[config.mk]
export PLATFORM = asap7
export DESIGN_NAME = dfi_chan_mux
export DESIGN_NICKNAME = d
export VERILOG_FILES = /design/src/rtl/dfi_chan_mux.sv
export SDC_FILE = /design/constraint.sdc
export NUM_CORES = 1
export LEC_CHECK = 0
export BUFFER_PORTS_ARGS = -buffer_cell BUFx4_ASAP7_75t_R
export CAP_MARGIN = 20
export CELL_PAD_IN_SITES_DETAIL_PLACEMENT = 0
export CELL_PAD_IN_SITES_GLOBAL_PLACEMENT = 1
export CORE_MARGIN = 0.5
export CORE_UTILIZATION = 25
export CORNER = TC
export CTS_BUF_LIST = BUFx16f_ASAP7_75t_R
export CTS_CLUSTER_DIAMETER = 20
export DETAILED_ROUTE_END_ITERATION = 8
export HOLD_SLACK_MARGIN = 2.0
export PLACE_DENSITY = 0.66
export SYNTH_ARGS = -nofsm -noshare
export SYNTH_HDL_FRONTEND = slang
export SYNTH_SLANG_ARGS = --single-unit
[constraint.sdc]
# times in ps, capacitances in fF
create_clock -name clk -period 680 [get_ports clk]
set_clock_uncertainty 15 [all_clocks]
set_input_delay 102 -clock clk [delete_from_list [all_inputs] [get_ports clk]]
set_output_delay 102 -clock clk [all_outputs]
set_load 2 [all_outputs]
[src/rtl/dfi_chan_mux.sv]
// DFI channel multiplexer: per-channel one-entry command buffers, TDM or
// round-robin issue to a single PHY port, and tagged read-return fan-out.
module dfi_chan_mux #(
  parameter  int NUM_CHAN    = 2,
  parameter  int WORD_W      = 32,
  parameter  int NUM_WORDS   = 4,
  parameter  int BANK_W      = 2,
  parameter  int ADDR_W      = 14,
  parameter  int INIT_CYCLES = 16,
  localparam int CW          = $clog2(NUM_CHAN),
  localparam int DW          = NUM_WORDS * WORD_W
) (
  input  logic                       clk,
  input  logic                       reset_poweron_n,
  input  logic                       cfg__dfi__arb_mode,
  input  logic [NUM_CHAN-1:0]        mmc__dfi__cmd_valid,
  output logic [NUM_CHAN-1:0]        dfi__mmc__cmd_ready,
  input  logic [2*NUM_CHAN-1:0]      mmc__dfi__cmd,
  input  logic [BANK_W*NUM_CHAN-1:0] mmc__dfi__bank,
  input  logic [ADDR_W*NUM_CHAN-1:0] mmc__dfi__addr,
  input  logic [DW*NUM_CHAN-1:0]     mmc__dfi__data,
  output logic                       dfi__mmc__init_done,
  output logic                       dfi__phy__cs,
  output logic [1:0]                 dfi__phy__cmd,
  output logic [BANK_W-1:0]          dfi__phy__bank,
  output logic [ADDR_W-1:0]          dfi__phy__addr,
  output logic [DW-1:0]              dfi__phy__data,
  output logic [CW-1:0]              dfi__phy__chan,
  input  logic                       phy__dfi__valid,
  input  logic [CW-1:0]              phy__dfi__chan,
  input  logic [DW-1:0]              phy__dfi__data,
  output logic [NUM_CHAN-1:0]        dfi__mmc__valid,
  output logic [DW*NUM_CHAN-1:0]     dfi__mmc__data,
  output logic                       dfi__mmc__err
);

  localparam int CNT_W = $clog2(INIT_CYCLES + 1);

  typedef enum logic [1:0] {
    S_INIT,
    S_WAIT,
    S_RUN
  } state_t;

  state_t             state;
  state_t             state_nxt;
  logic [CNT_W-1:0]   cnt;
  logic               run;

  logic [NUM_CHAN-1:0] full;
  logic [NUM_CHAN-1:0] accept;
  logic [1:0]          b_cmd  [NUM_CHAN];
  logic [BANK_W-1:0]   b_bank [NUM_CHAN];
  logic [ADDR_W-1:0]   b_addr [NUM_CHAN];
  logic [DW-1:0]       b_data [NUM_CHAN];

  logic [CW-1:0] slot;
  logic [CW-1:0] rr;
  logic [CW-1:0] cand;
  logic [CW-1:0] gidx;
  logic          gnt;
  logic          ret_ok;

  always_ff @(posedge clk) begin
    if (!reset_poweron_n) begin
      state <= S_INIT;
      cnt   <= '0;
    end else begin
      state <= state_nxt;
      if (state == S_WAIT) cnt <= cnt + CNT_W'(1);
    end
  end

  // WAIT spends INIT_CYCLES+1 edges so RUN lands 17 edges after release
  always_comb begin
    state_nxt = state;
    unique case (state)
      S_INIT: state_nxt = S_WAIT;
      S_WAIT: if (cnt == CNT_W'(INIT_CYCLES)) state_nxt = S_RUN;
      S_RUN:  state_nxt = S_RUN;
      default: state_nxt = S_INIT;
    endcase
  end

  assign run                 = (state == S_RUN);
  assign dfi__mmc__init_done = run;
  assign dfi__mmc__cmd_ready = {NUM_CHAN{run}} & ~full;
  assign accept              = mmc__dfi__cmd_valid & dfi__mmc__cmd_ready;

  always_comb begin
    gnt  = 1'b0;
    gidx = '0;
    cand = '0;
    if (run) begin
      if (!cfg__dfi__arb_mode) begin
        if (full[slot]) begin
          gnt  = 1'b1;
          gidx = slot;
        end
      end else begin
        for (int i = 0; i < NUM_CHAN; i++) begin
          cand = rr + CW'(i);
          if (!gnt && full[cand]) begin
            gnt  = 1'b1;
            gidx = cand;
          end
        end
      end
    end
  end

  always_ff @(posedge clk) begin
    if (!reset_poweron_n) begin
      full <= '0;
      for (int c = 0; c < NUM_CHAN; c++) begin
        b_cmd[c]  <= '0;
        b_bank[c] <= '0;
        b_addr[c] <= '0;
        b_data[c] <= '0;
      end
    end else begin
      for (int c = 0; c < NUM_CHAN; c++) begin
        if (accept[c]) begin
          full[c]   <= 1'b1;
          b_cmd[c]  <= mmc__dfi__cmd[c*2 +: 2];
          b_bank[c] <= mmc__dfi__bank[c*BANK_W +: BANK_W];
          b_addr[c] <= mmc__dfi__addr[c*ADDR_W +: ADDR_W];
          b_data[c] <= mmc__dfi__data[c*DW +: DW];
        end else if (gnt && gidx == CW'(c)) begin
          full[c] <= 1'b0;
        end
      end
    end
  end

  always_ff @(posedge clk) begin
    if (!reset_poweron_n) begin
      slot           <= '0;
      rr             <= '0;
      dfi__phy__cs   <= 1'b0;
      dfi__phy__cmd  <= '0;
      dfi__phy__bank <= '0;
      dfi__phy__addr <= '0;
      dfi__phy__data <= '0;
      dfi__phy__chan <= '0;
    end else begin
      if (run) slot <= slot + CW'(1);
      if (gnt && cfg__dfi__arb_mode) rr <= gidx + CW'(1);
      dfi__phy__cs   <= gnt;
      dfi__phy__cmd  <= gnt ? b_cmd[gidx]  : '0;
      dfi__phy__bank <= gnt ? b_bank[gidx] : '0;
      dfi__phy__addr <= gnt ? b_addr[gidx] : '0;
      dfi__phy__data <= gnt ? b_data[gidx] : '0;
      dfi__phy__chan <= gnt ? gidx : '0;
    end
  end

  assign ret_ok = phy__dfi__valid && run &&
                  (int'(phy__dfi__chan) < NUM_CHAN);

  always_ff @(posedge clk) begin
    if (!reset_poweron_n) begin
      dfi__mmc__valid <= '0;
      dfi__mmc__data  <= '0;
      dfi__mmc__err   <= 1'b0;
    end else begin
      dfi__mmc__valid <= '0;
      if (ret_ok) begin
        dfi__mmc__valid[phy__dfi__chan]         <= 1'b1;
        dfi__mmc__data[phy__dfi__chan*DW +: DW] <= phy__dfi__data;
      end else if (phy__dfi__valid) begin
        dfi__mmc__err <= 1'b1;
      end
    end
  end

endmodule

==> results.toml, run 1 <==
[sta]
rsz0062_at_grt = "no"
final.setup.tns_ps = 0
finalSetupViolCount = 0
hold_viol = 0
drv_slew = 0
post-route-min-period_ps = 452
setup_slack_ps = 228
holdWs_ps = 29.1
min_period_over_period = 0.664
fmax_ghz = 2.21
slew_headroom = 0.0311
tightest_slew_ps = 310

[logic_synthesis]
synth_largest_area_cell = "DFFHQNx1"
synth_top_area_frac = 0.546
syn_area_per_cell_um2 = 0.137
netlist_area_um2 = 379
synth_area_leaders = "DFFHQNx1 55%, OA211x2 12%, AO22x1 10%, NAND2x1 9.3%, INVx1 8.2%"
synth-seq-cells = 710
synth-seq-area-share = 0.546
ys_types = 27
ys_warn_count = 1
synthCells = 2767
syn_nets = 3194

[place]
dp_slack_ps = 220
portBuffers = 836
gp_congestion = 0.571
dp_hpwl_um = 7930

[cts]
cts_buffers = 41
cts_hold_buffers = 0
cts_resized = 0
clk_latency_ps = 85
clkTransAtPathRegs_ps = 19
cts_tree = "done"
root_buffer = "BUFx16f"
clock_sinks = 710
clock_path_buffers = 3
cts_setup_buffers = 0
htreeDepth = 2

[floorplan]
die_h_um = 40.0
die_w_um = 40.0
core_um2 = 1510
ioPinCount = 837
core.rowCount = 144
dieArea_um2 = 1600
initial_utilization = 0.251

[critical_path]
slowest_delay_ps = 64
rr_endpoint = "dfi__mmc__data[103]$_SDFFE_PN0P_"
crit_path_end_kind = "flop"
critical_path_class = "reg -> reg"
path_delay_family = "buffers and inverters"
start_kind = "flop"
reg2reg_from = "state[1]$_SDFFE_PN0P_"
cp_slowest_cell = "DFFHQNx1"
critPathArrivalTime_ps = 506
critical_path.cell_chain = "INVx2 > NAND2x2 > OR3x1 > BUFx10 > BUFx24 > NAND2x1 > OA211x2"
critPathBufInv = 3
crit_fanout = 83
critical_path_required_ps = 734
reg2reg_depth = 7
ff2ff_setup_slack_ps = 228

[pwr]
ir_worst_vdd_uv = 1690
power_mw = 2.26
p_int_mw = 1.77
p_switching_mw = 0.493
power_frac_seq = 0.547
pwr-share-comb = 0.039
powerDensity_nw_per_um2 = 4700
p_leak_nw = 510
netSwitchingFraction = 0.218
p_clk_frac = 0.414

[finish]
diodes = 0
fillers = 6845
area_growth_pct = 27.0
drive_above_1_share = 0.388
nNetsFinal = 3910
utilization = 0.319

[outcome]
outcome = "finished, final reports clean"

[hold_path]
min-delay-start = "mmc__dfi__addr[20]"
hold_path_class = "in -> reg"
whs_path_depth = 2
hold_end = "b_addr[1][6]$_SDFFCE_PN0P_"

[grt]
grt_max_degree = 152
track_usage = 0.0788
grt_pass1_vias = 23900
grt_pass1_wl_um = 15300
grt_overflow = 0

[route]
routedWlPerCell_um = 2.78
dr.pass1.iters = 4
vias = 26100
viasPerCell = 6.73
finalWirelength_um = 10800
route.detailed.drc = 0
ant_nets = 0
drt_iter0_markers = 531

[job]
maxCapViolCount = 0
[stage by stage]
| stage | std cells | cell area, um2 |
|---|---|---|
| after floorplan | 2767 | 379 |
| after global placement | 3798 | 464 |
| after detailed placement | 3798 | 464 |
| after CTS | 3872 | 481 |
| after global routing | 3875 | 482 |
| final | 3875 | 482 |
[cell families (layout without fill, tap and decap cells)]
group,after synthesis,in the layout,synth area share
and+or+nand+nor,439,439,0.102
DFF,710,710,0.546
xor gates and xnor gates,3,3,0.00127
buffers and inverters,910,1657,0.123
AOI/OAI and AO/OA,705,705,0.228
[area by class of cell]
type,count,area [um2],area share
clock inverters,29,2.70,0.00559
well taps,361,10.5,0.0218
inverters,710,31.1,0.0644
flip-flops and latches,710,207,0.429
clock buffers,45,14.4,0.0299
multi-input cells,1147,126,0.261
repair buffers,873,90.6,0.188
[flip-flops by register name (all words and copies together) (netlist names), 2 cells and up]
| name | cells |
|---|---|
| dfi__mmc__data | 256 |
| b_bank | 4 |
| full | 2 |
| dfi__phy__data | 128 |
| cnt | 5 |
| dfi__mmc__valid | 2 |
| b_cmd | 4 |
| dfi__phy__addr | 14 |
| b_addr | 28 |
| dfi__phy__bank | 2 |
| b_data | 256 |
| dfi__phy__cmd | 2 |
| state | 2 |
[worst max path at each step]
stage | startpoint | end | slack (ps) | cells after the start
final | state[1]$_SDFFE_PN0P_ | dfi__mmc__data[103]$_SDFFE_PN0P_ | 228 | 7
after global routing | state[0]$_SDFFE_PN0P_ | dfi__phy__data[19]$_SDFF_PN0_ | 229 | 6
after CTS | state[0]$_SDFFE_PN0P_ | dfi__phy__data[19]$_SDFF_PN0_ | 270 | 6
after detailed placement | reset_poweron_n | b_data[1][57]$_SDFFCE_PN0P_ | 220 | 5
after global placement | reset_poweron_n | b_data[1][44]$_SDFFCE_PN0P_ | 218 | 5
after floorplan | cfg__dfi__arb_mode | dfi__phy__addr[13]$_SDFF_PN0_ | 369 | 7
[power groups by stage]
stage | sequential [mW] | combinational [mW] | clock (mW)
global route | 1.24 | 0.0924 | 0.987
CTS | 1.24 | 0.0888 | 0.953
floorplan | 1.28 | 0.0171 | 0
detailed placement | 1.28 | 0.0886 | 0
global placement | 1.28 | 0.0885 | 0
finish | 1.24 | 0.0886 | 0.937
[placed cells by master, fill, tap and decap left out, types with 3 or more instances in the layout]
cell type and count:
INVx2 15, NOR2x1 5, BUFx10 5, BUFx3 22, AND3x1 11, AO22x1 292, NAND2x1 404, BUFx24 3
OR3x1 6, DFFHQNx1 710, INVx6 4, AO21x1 3, BUFx6f 7, AND2x2 7, OA211x2 402, INVx1 713
BUFx4 836, BUFx16f 45
[per-layer routing]
layer / vias to the layer above / GRT usage / wire length [um]
M6: 0 / 0 / 0
M7: - / 0 / 0
M2: 13600 / 0.167 / 4010
M3: 1648 / 0.135 / 4350
M1: 10300 / - / -
M4: 521 / 0.0530 / 1520
M5: 8 / 0.0386 / 875
[synthesized netlist by cell type]
library cell,count
AOI211x1,1
OR3x1,6
XOR2x2,1
OA211x2,402
XNOR2x2,2
AO22x1,292
BUFx3,32
OR2x2,2
AOI221x1,1
BUFx6f,8
NOR3x2,1
OR4x1,1
AOI21x1,2
INVx1,709
NAND2x1,404
AND2x2,7
NOR2x1,5
DFFHQNx1,710
AO21x1,3
AND3x1,11
OA21x2,1
BUFx2,160
OR5x1,1
INVx2,1
OAI21x1,2
AO33x2,1
NAND2x2,1
No activity file was read; power rests on OpenSTA's default activity.
==> run 2: changes to the inputs <==
==> constraint.sdc (replaced) <==
# times in ps, capacitances in fF
create_clock -name clk -period 460 [get_ports clk]
set_clock_uncertainty 15 [all_clocks]
set_input_delay 69 -clock clk [delete_from_list [all_inputs] [get_ports clk]]
set_output_delay 69 -clock clk [all_outputs]
set_load 2 [all_outputs]
==> run 2 against run 1 <==
- the run now ends with slew limit unresolved
- sequential cell count is the same
- cell area grew 9.9%
- combinational power grew to 2.6 times the previous value
- total power grew 52%
- hold slack lost 15 ps
- critical path depth shrank 2
- wire length grew 2.9%
- die area is the same
- worst setup slack lost 230 ps
- sequential power grew 48%
==> results.toml, run 2 (same netlist as run 1, synthesis figures left out) <==
[critical_path]
critical_path_required_ps = 519
start_kind = "flop"
ff2ff_setup_slack_ps = 2
crit_fanout = 138
reg2reg_depth = 5
critPathArrivalTime_ps = 517
reg2reg_from = "state[1]$_SDFFE_PN0P_"
rr_endpoint = "dfi__mmc__data[118]$_SDFFE_PN0P_"
crit_path_end_kind = "flop"
critical_path_class = "reg -> reg"

[route]
route.detailed.drc = 0
drt_iter0_markers = 522
vias = 29100
viasPerCell = 6.43
dr.pass1.iters = 4
finalWirelength_um = 11100
routedWlPerCell_um = 2.45
ant_nets = 0

[finish]
final_cell_area_um2 = 530
nNetsFinal = 4554
mostFrequentLayoutCells = "836 x BUFx4, 716 x INVx1, 710 x DFFHQNx1"
final_common_cell = "BUFx4"
drive_above_1_share = 0.482
reg_top3 = "b_data x256, dfi__mmc__data x256, dfi__phy__data x128"
diodes = 0
area_growth_pct = 39.6

[pwr]
power_mw = 3.45
powerDensity_nw_per_um2 = 6510
ir_worst_vdd_uv = 2660
p_leak_nw = 555

[place]
gp_congestion = 0.574
placed_area_um2 = 466
portBuffers = 836
dp_hpwl_um = 8080
dp_slack_ps = 95.6

[sta]
slew_headroom = -0.0675
setup_slack_ps = 1.78
finalSetupViolCount = 0
rsz0062_at_grt = "no"
min_period_over_period = 0.996
fmax_ghz = 2.18
tightest_slew_ps = 342
drv_slew = 29
final.setup.tns_ps = 0
hold_viol = 0
post-route-min-period_ps = 458

[floorplan]
die_h_um = 40.0
core.rowCount = 144
dieArea_um2 = 1600
die_w_um = 40.0
core_um2 = 1510
ioPinCount = 837
initial_utilization = 0.251

[cts]
cts_resized = 0
clk_latency_ps = 92
htreeDepth = 2
cts_tree = "done"
cts_hold_buffers = 629
cts_buffers = 42
clkTransAtPathRegs_ps = 17
clock_sinks = 710
cts_setup_buffers = 0
root_buffer = "BUFx16f"
clock_path_buffers = 3

[hold_path]
hold_end = "b_data[1][37]$_SDFFCE_PN0P_"
hold_path_class = "in -> reg"
whs_path_depth = 3
min-delay-start = "mmc__dfi__data[165]"

[grt]
grt_max_degree = 139
track_usage = 0.0812
grt_overflow = 0
grt_pass1_vias = 27100
grt_pass1_wl_um = 16100

[outcome]
violations = "slew limit"
outcome = "complete, but fails checks"

[job]
maxCapViolCount = 0
run 2: final cells by class:
cell class | count | area, um2
Sequential cell | 710 | 207
Inverter | 710 | 31.1
Clock buffer | 43 | 13.8
Tap cell | 361 | 10.5
Multi-Input combinational cell | 1147 | 126
Timing Repair Buffer | 1516 | 138
Fill cell | 7066 | 982
Clock inverter | 31 | 4.13
run 2: how the worst max path moves through the flow:
stage,from,end,slack (ps)
6_report,state[1]$_SDFFE_PN0P_,dfi__mmc__data[118]$_SDFFE_PN0P_,2
5_1_grt,state[1]$_SDFFE_PN0P_,dfi__mmc__data[118]$_SDFFE_PN0P_,24
4_1_cts,state[1]$_SDFFE_PN0P_,dfi__mmc__init_done,97
3_5_place_dp,cfg__dfi__arb_mode,dfi__phy__data[27]$_SDFF_PN0_,96
3_3_place_gp,cfg__dfi__arb_mode,dfi__phy__data[25]$_SDFF_PN0_,98
2_1_floorplan,state[1]$_SDFFE_PN0P_,dfi__mmc__data[100]$_SDFFE_PN0P_,167
run 2: worst max-delay path, stage by stage, from the launching register on:
cell      delay (ps)
DFFHQNx1          63
INVx2             34
NAND2x2           22
OR3x1             65
BUFx24            49
OA211x2           90
run 2: through the flow:
step           cells  hold slack [ps]   util
3_5_place_dp    3815             48.2  0.308
3_3_place_gp    3815             48.2  0.308
6_report        4518             13.9  0.350
5_1_grt         4518             5.46  0.350
2_1_floorplan   2767             47.0      -
4_1_cts         4518             2.02  0.350
run 2: layer usage:
metal	routed length [um]	track usage
M2	4190	0.175
M3	4840	0.151
M4	1420	0.0449
M5	607	0.0286
M6	12	0.000864
M7	0	0
run 2: where the power goes:
part           leakage [nW]  internal, mW  switching, mW
clock                  25.5         0.680          0.711
combinational           374         0.156         0.0694
sequential              155          1.83       0.000918
total                   555          2.67          0.782
==> run 3: changes to the inputs <==
--- a/config.mk
+++ b/config.mk
@@ -10,13 +10,13 @@
 export CELL_PAD_IN_SITES_DETAIL_PLACEMENT = 0
 export CELL_PAD_IN_SITES_GLOBAL_PLACEMENT = 1
 export CORE_MARGIN = 0.5
-export CORE_UTILIZATION = 25
+export CORE_UTILIZATION = 41
 export CORNER = TC
 export CTS_BUF_LIST = BUFx16f_ASAP7_75t_R
 export CTS_CLUSTER_DIAMETER = 20
 export DETAILED_ROUTE_END_ITERATION = 8
 export HOLD_SLACK_MARGIN = 2.0
-export PLACE_DENSITY = 0.66
+export PLACE_DENSITY = 0.92
 export SYNTH_ARGS = -nofsm -noshare
 export SYNTH_HDL_FRONTEND = slang
 export SYNTH_SLANG_ARGS = --single-unit
==> run 3 against run 2 <==
- the run now ends clean
- via count decreased by 4.6%
- critical path depth increased by 1
- sequential share of layout area increased by 2.5 points
- final cell count decreased by 9.7%
- first-iteration DRC count increased by 25%
- combinational power decreased by 23%
- largest cell class unchanged
==> results.toml, run 3 (same netlist as run 1, synthesis figures left out) <==
[job]
maxCapViolCount = 0

[critical_path]
crit_fanout = 114
start_kind = "flop"
reg2reg_from = "state[1]$_SDFFE_PN0P_"
crit_path_end_kind = "flop"
reg2reg_depth = 6
critPathArrivalTime_ps = 453
ff2ff_setup_slack_ps = 55
critical_path_class = "reg -> reg"
rr_endpoint = "dfi__mmc__data[18]$_SDFFE_PN0P_"
cp-startpoint = "state[1]$_SDFFE_PN0P_"
critical_path_required_ps = 508

[grt]
grt_max_degree = 174
grt_overflow = 0
grt_pass1_vias = 25200
grt_pass1_wl_um = 14300
track_usage = 0.114

[cts]
root_buffer = "BUFx16f"
htreeDepth = 2
cts_tree = "done"
clk_latency_ps = 83
clock_sinks = 710
cts_buffers = 38
clkTransAtPathRegs_ps = 21
cts_resized = 0
clock_path_buffers = 3

[finish]
final_cells = 4081
drive_above_1_share = 0.432
mostFrequentLayoutCells = "836 x BUFx4, 718 x INVx1, 710 x DFFHQNx1"
reg_top3 = "b_data x256, dfi__mmc__data x256, dfi__phy__data x128"
fillers = 4172
diodes = 0
area_growth_pct = 31.4
final_common_cell = "BUFx4"
nNetsFinal = 4199

[route]
dr_wl_m4_um = 1480
wl_m3_um = 4090
routedWlPerCell_um = 2.36
route.detailed.drc = 0
vias = 27700
finalWirelength_um = 9630
drt_iter0_markers = 651
viasPerCell = 6.79
ant_nets = 0
wl_m2_um = 3420
dr.pass1.iters = 4

[sta]
hold_viol = 0
drv_slew = 0
final.setup.tns_ps = 0
min_period_over_period = 0.881
fmax_ghz = 2.47
finalSetupViolCount = 0
post-route-min-period_ps = 405
tightest_slew_ps = 267
rsz0062_at_grt = "no"
holdWs_ps = 9.15
slew_headroom = 0.166

[hold_path]
hold_path_class = "in -> reg"
hold_end = "dfi__mmc__data[52]$_SDFFE_PN0P_"
min-delay-start = "phy__dfi__data[52]"
whs_path_depth = 2

[floorplan]
dieArea_um2 = 987
core.rowCount = 112
initial_utilization = 0.414
die_w_um = 31.4
ioPinCount = 837
core_um2 = 918
die_h_um = 31.4

[outcome]
outcome = "finished, final reports clean"

[place]
place_inst = 3721
dp_hpwl_um = 6920
gp_congestion = 0.590
portBuffers = 836

[pwr]
ir_worst_vdd_uv = 3030
p_leak_nw = 526
powerDensity_nw_per_um2 = 6510
## run 3: worst max path at each step
stage / slack [ps] / cells after the start / end
finish: 55 / 6 / dfi__mmc__data[18]$_SDFFE_PN0P_
global route: 46 / 6 / dfi__mmc__data[45]$_SDFFE_PN0P_
CTS: 93 / 6 / dfi__phy__addr[1]$_SDFF_PN0_
detailed placement: 96 / 7 / dfi__phy__data[100]$_SDFF_PN0_
global placement: 96 / 7 / dfi__phy__data[91]$_SDFF_PN0_
floorplan: 167 / 8 / dfi__mmc__data[100]$_SDFFE_PN0P_
## run 3: what timing repair did
item / CTS / global route
hold buffers: 292 / 0
setup buffers: 0 / 0
endpoints found under the hold margin: 292 / 0
## run 3: power breakdown
part / internal, mW / switching [mW]
clock network: 0.593 / 0.647
registers: 1.83 / 0.000900
logic: 0.120 / 0.0542
## run 3: layout make-up
cell class | count | area [um2] | share of cell area
clock buffers | 38 | 12.2 | 0.0245
clock inverters | 30 | 2.27 | 0.00456
inverters | 710 | 31.1 | 0.0623
flip-flops and latches | 710 | 207 | 0.415
multi-input cells | 1147 | 126 | 0.252
repair buffers | 1165 | 112 | 0.225
well taps | 281 | 8.19 | 0.0164
## run 3: worst max-delay path, cell delays in order (launching register included)
cell      delay [ps]
DFFHQNx1          64
INVx2             33
NAND2x2           22
OR3x1             55
BUFx24            42
NAND2x1           41
OA211x2           34
## run 3: stage by stage
stage / setup WS (ps) / util / cell area (um2) / power, mW
after CTS: 92.6 / 0.543 / 498 / 3.26
after detailed placement: 96.2 / 0.504 / 463 / 2.02
final: 54.7 / 0.543 / 498 / 3.25
after global placement: 96.2 / 0.504 / 463 / 2.02
after global routing: 46.4 / 0.543 / 498 / 3.30
after floorplan: 167 / - / 379 / 1.92
## run 3: routing by layer
layer / vias up / GRT usage
M1: 10900 / -
M2: 14300 / 0.255
M3: 2082 / 0.203
M4: 499 / 0.0608
M5: 4 / 0.0443
M6: 2 / 0
M7: - / 0
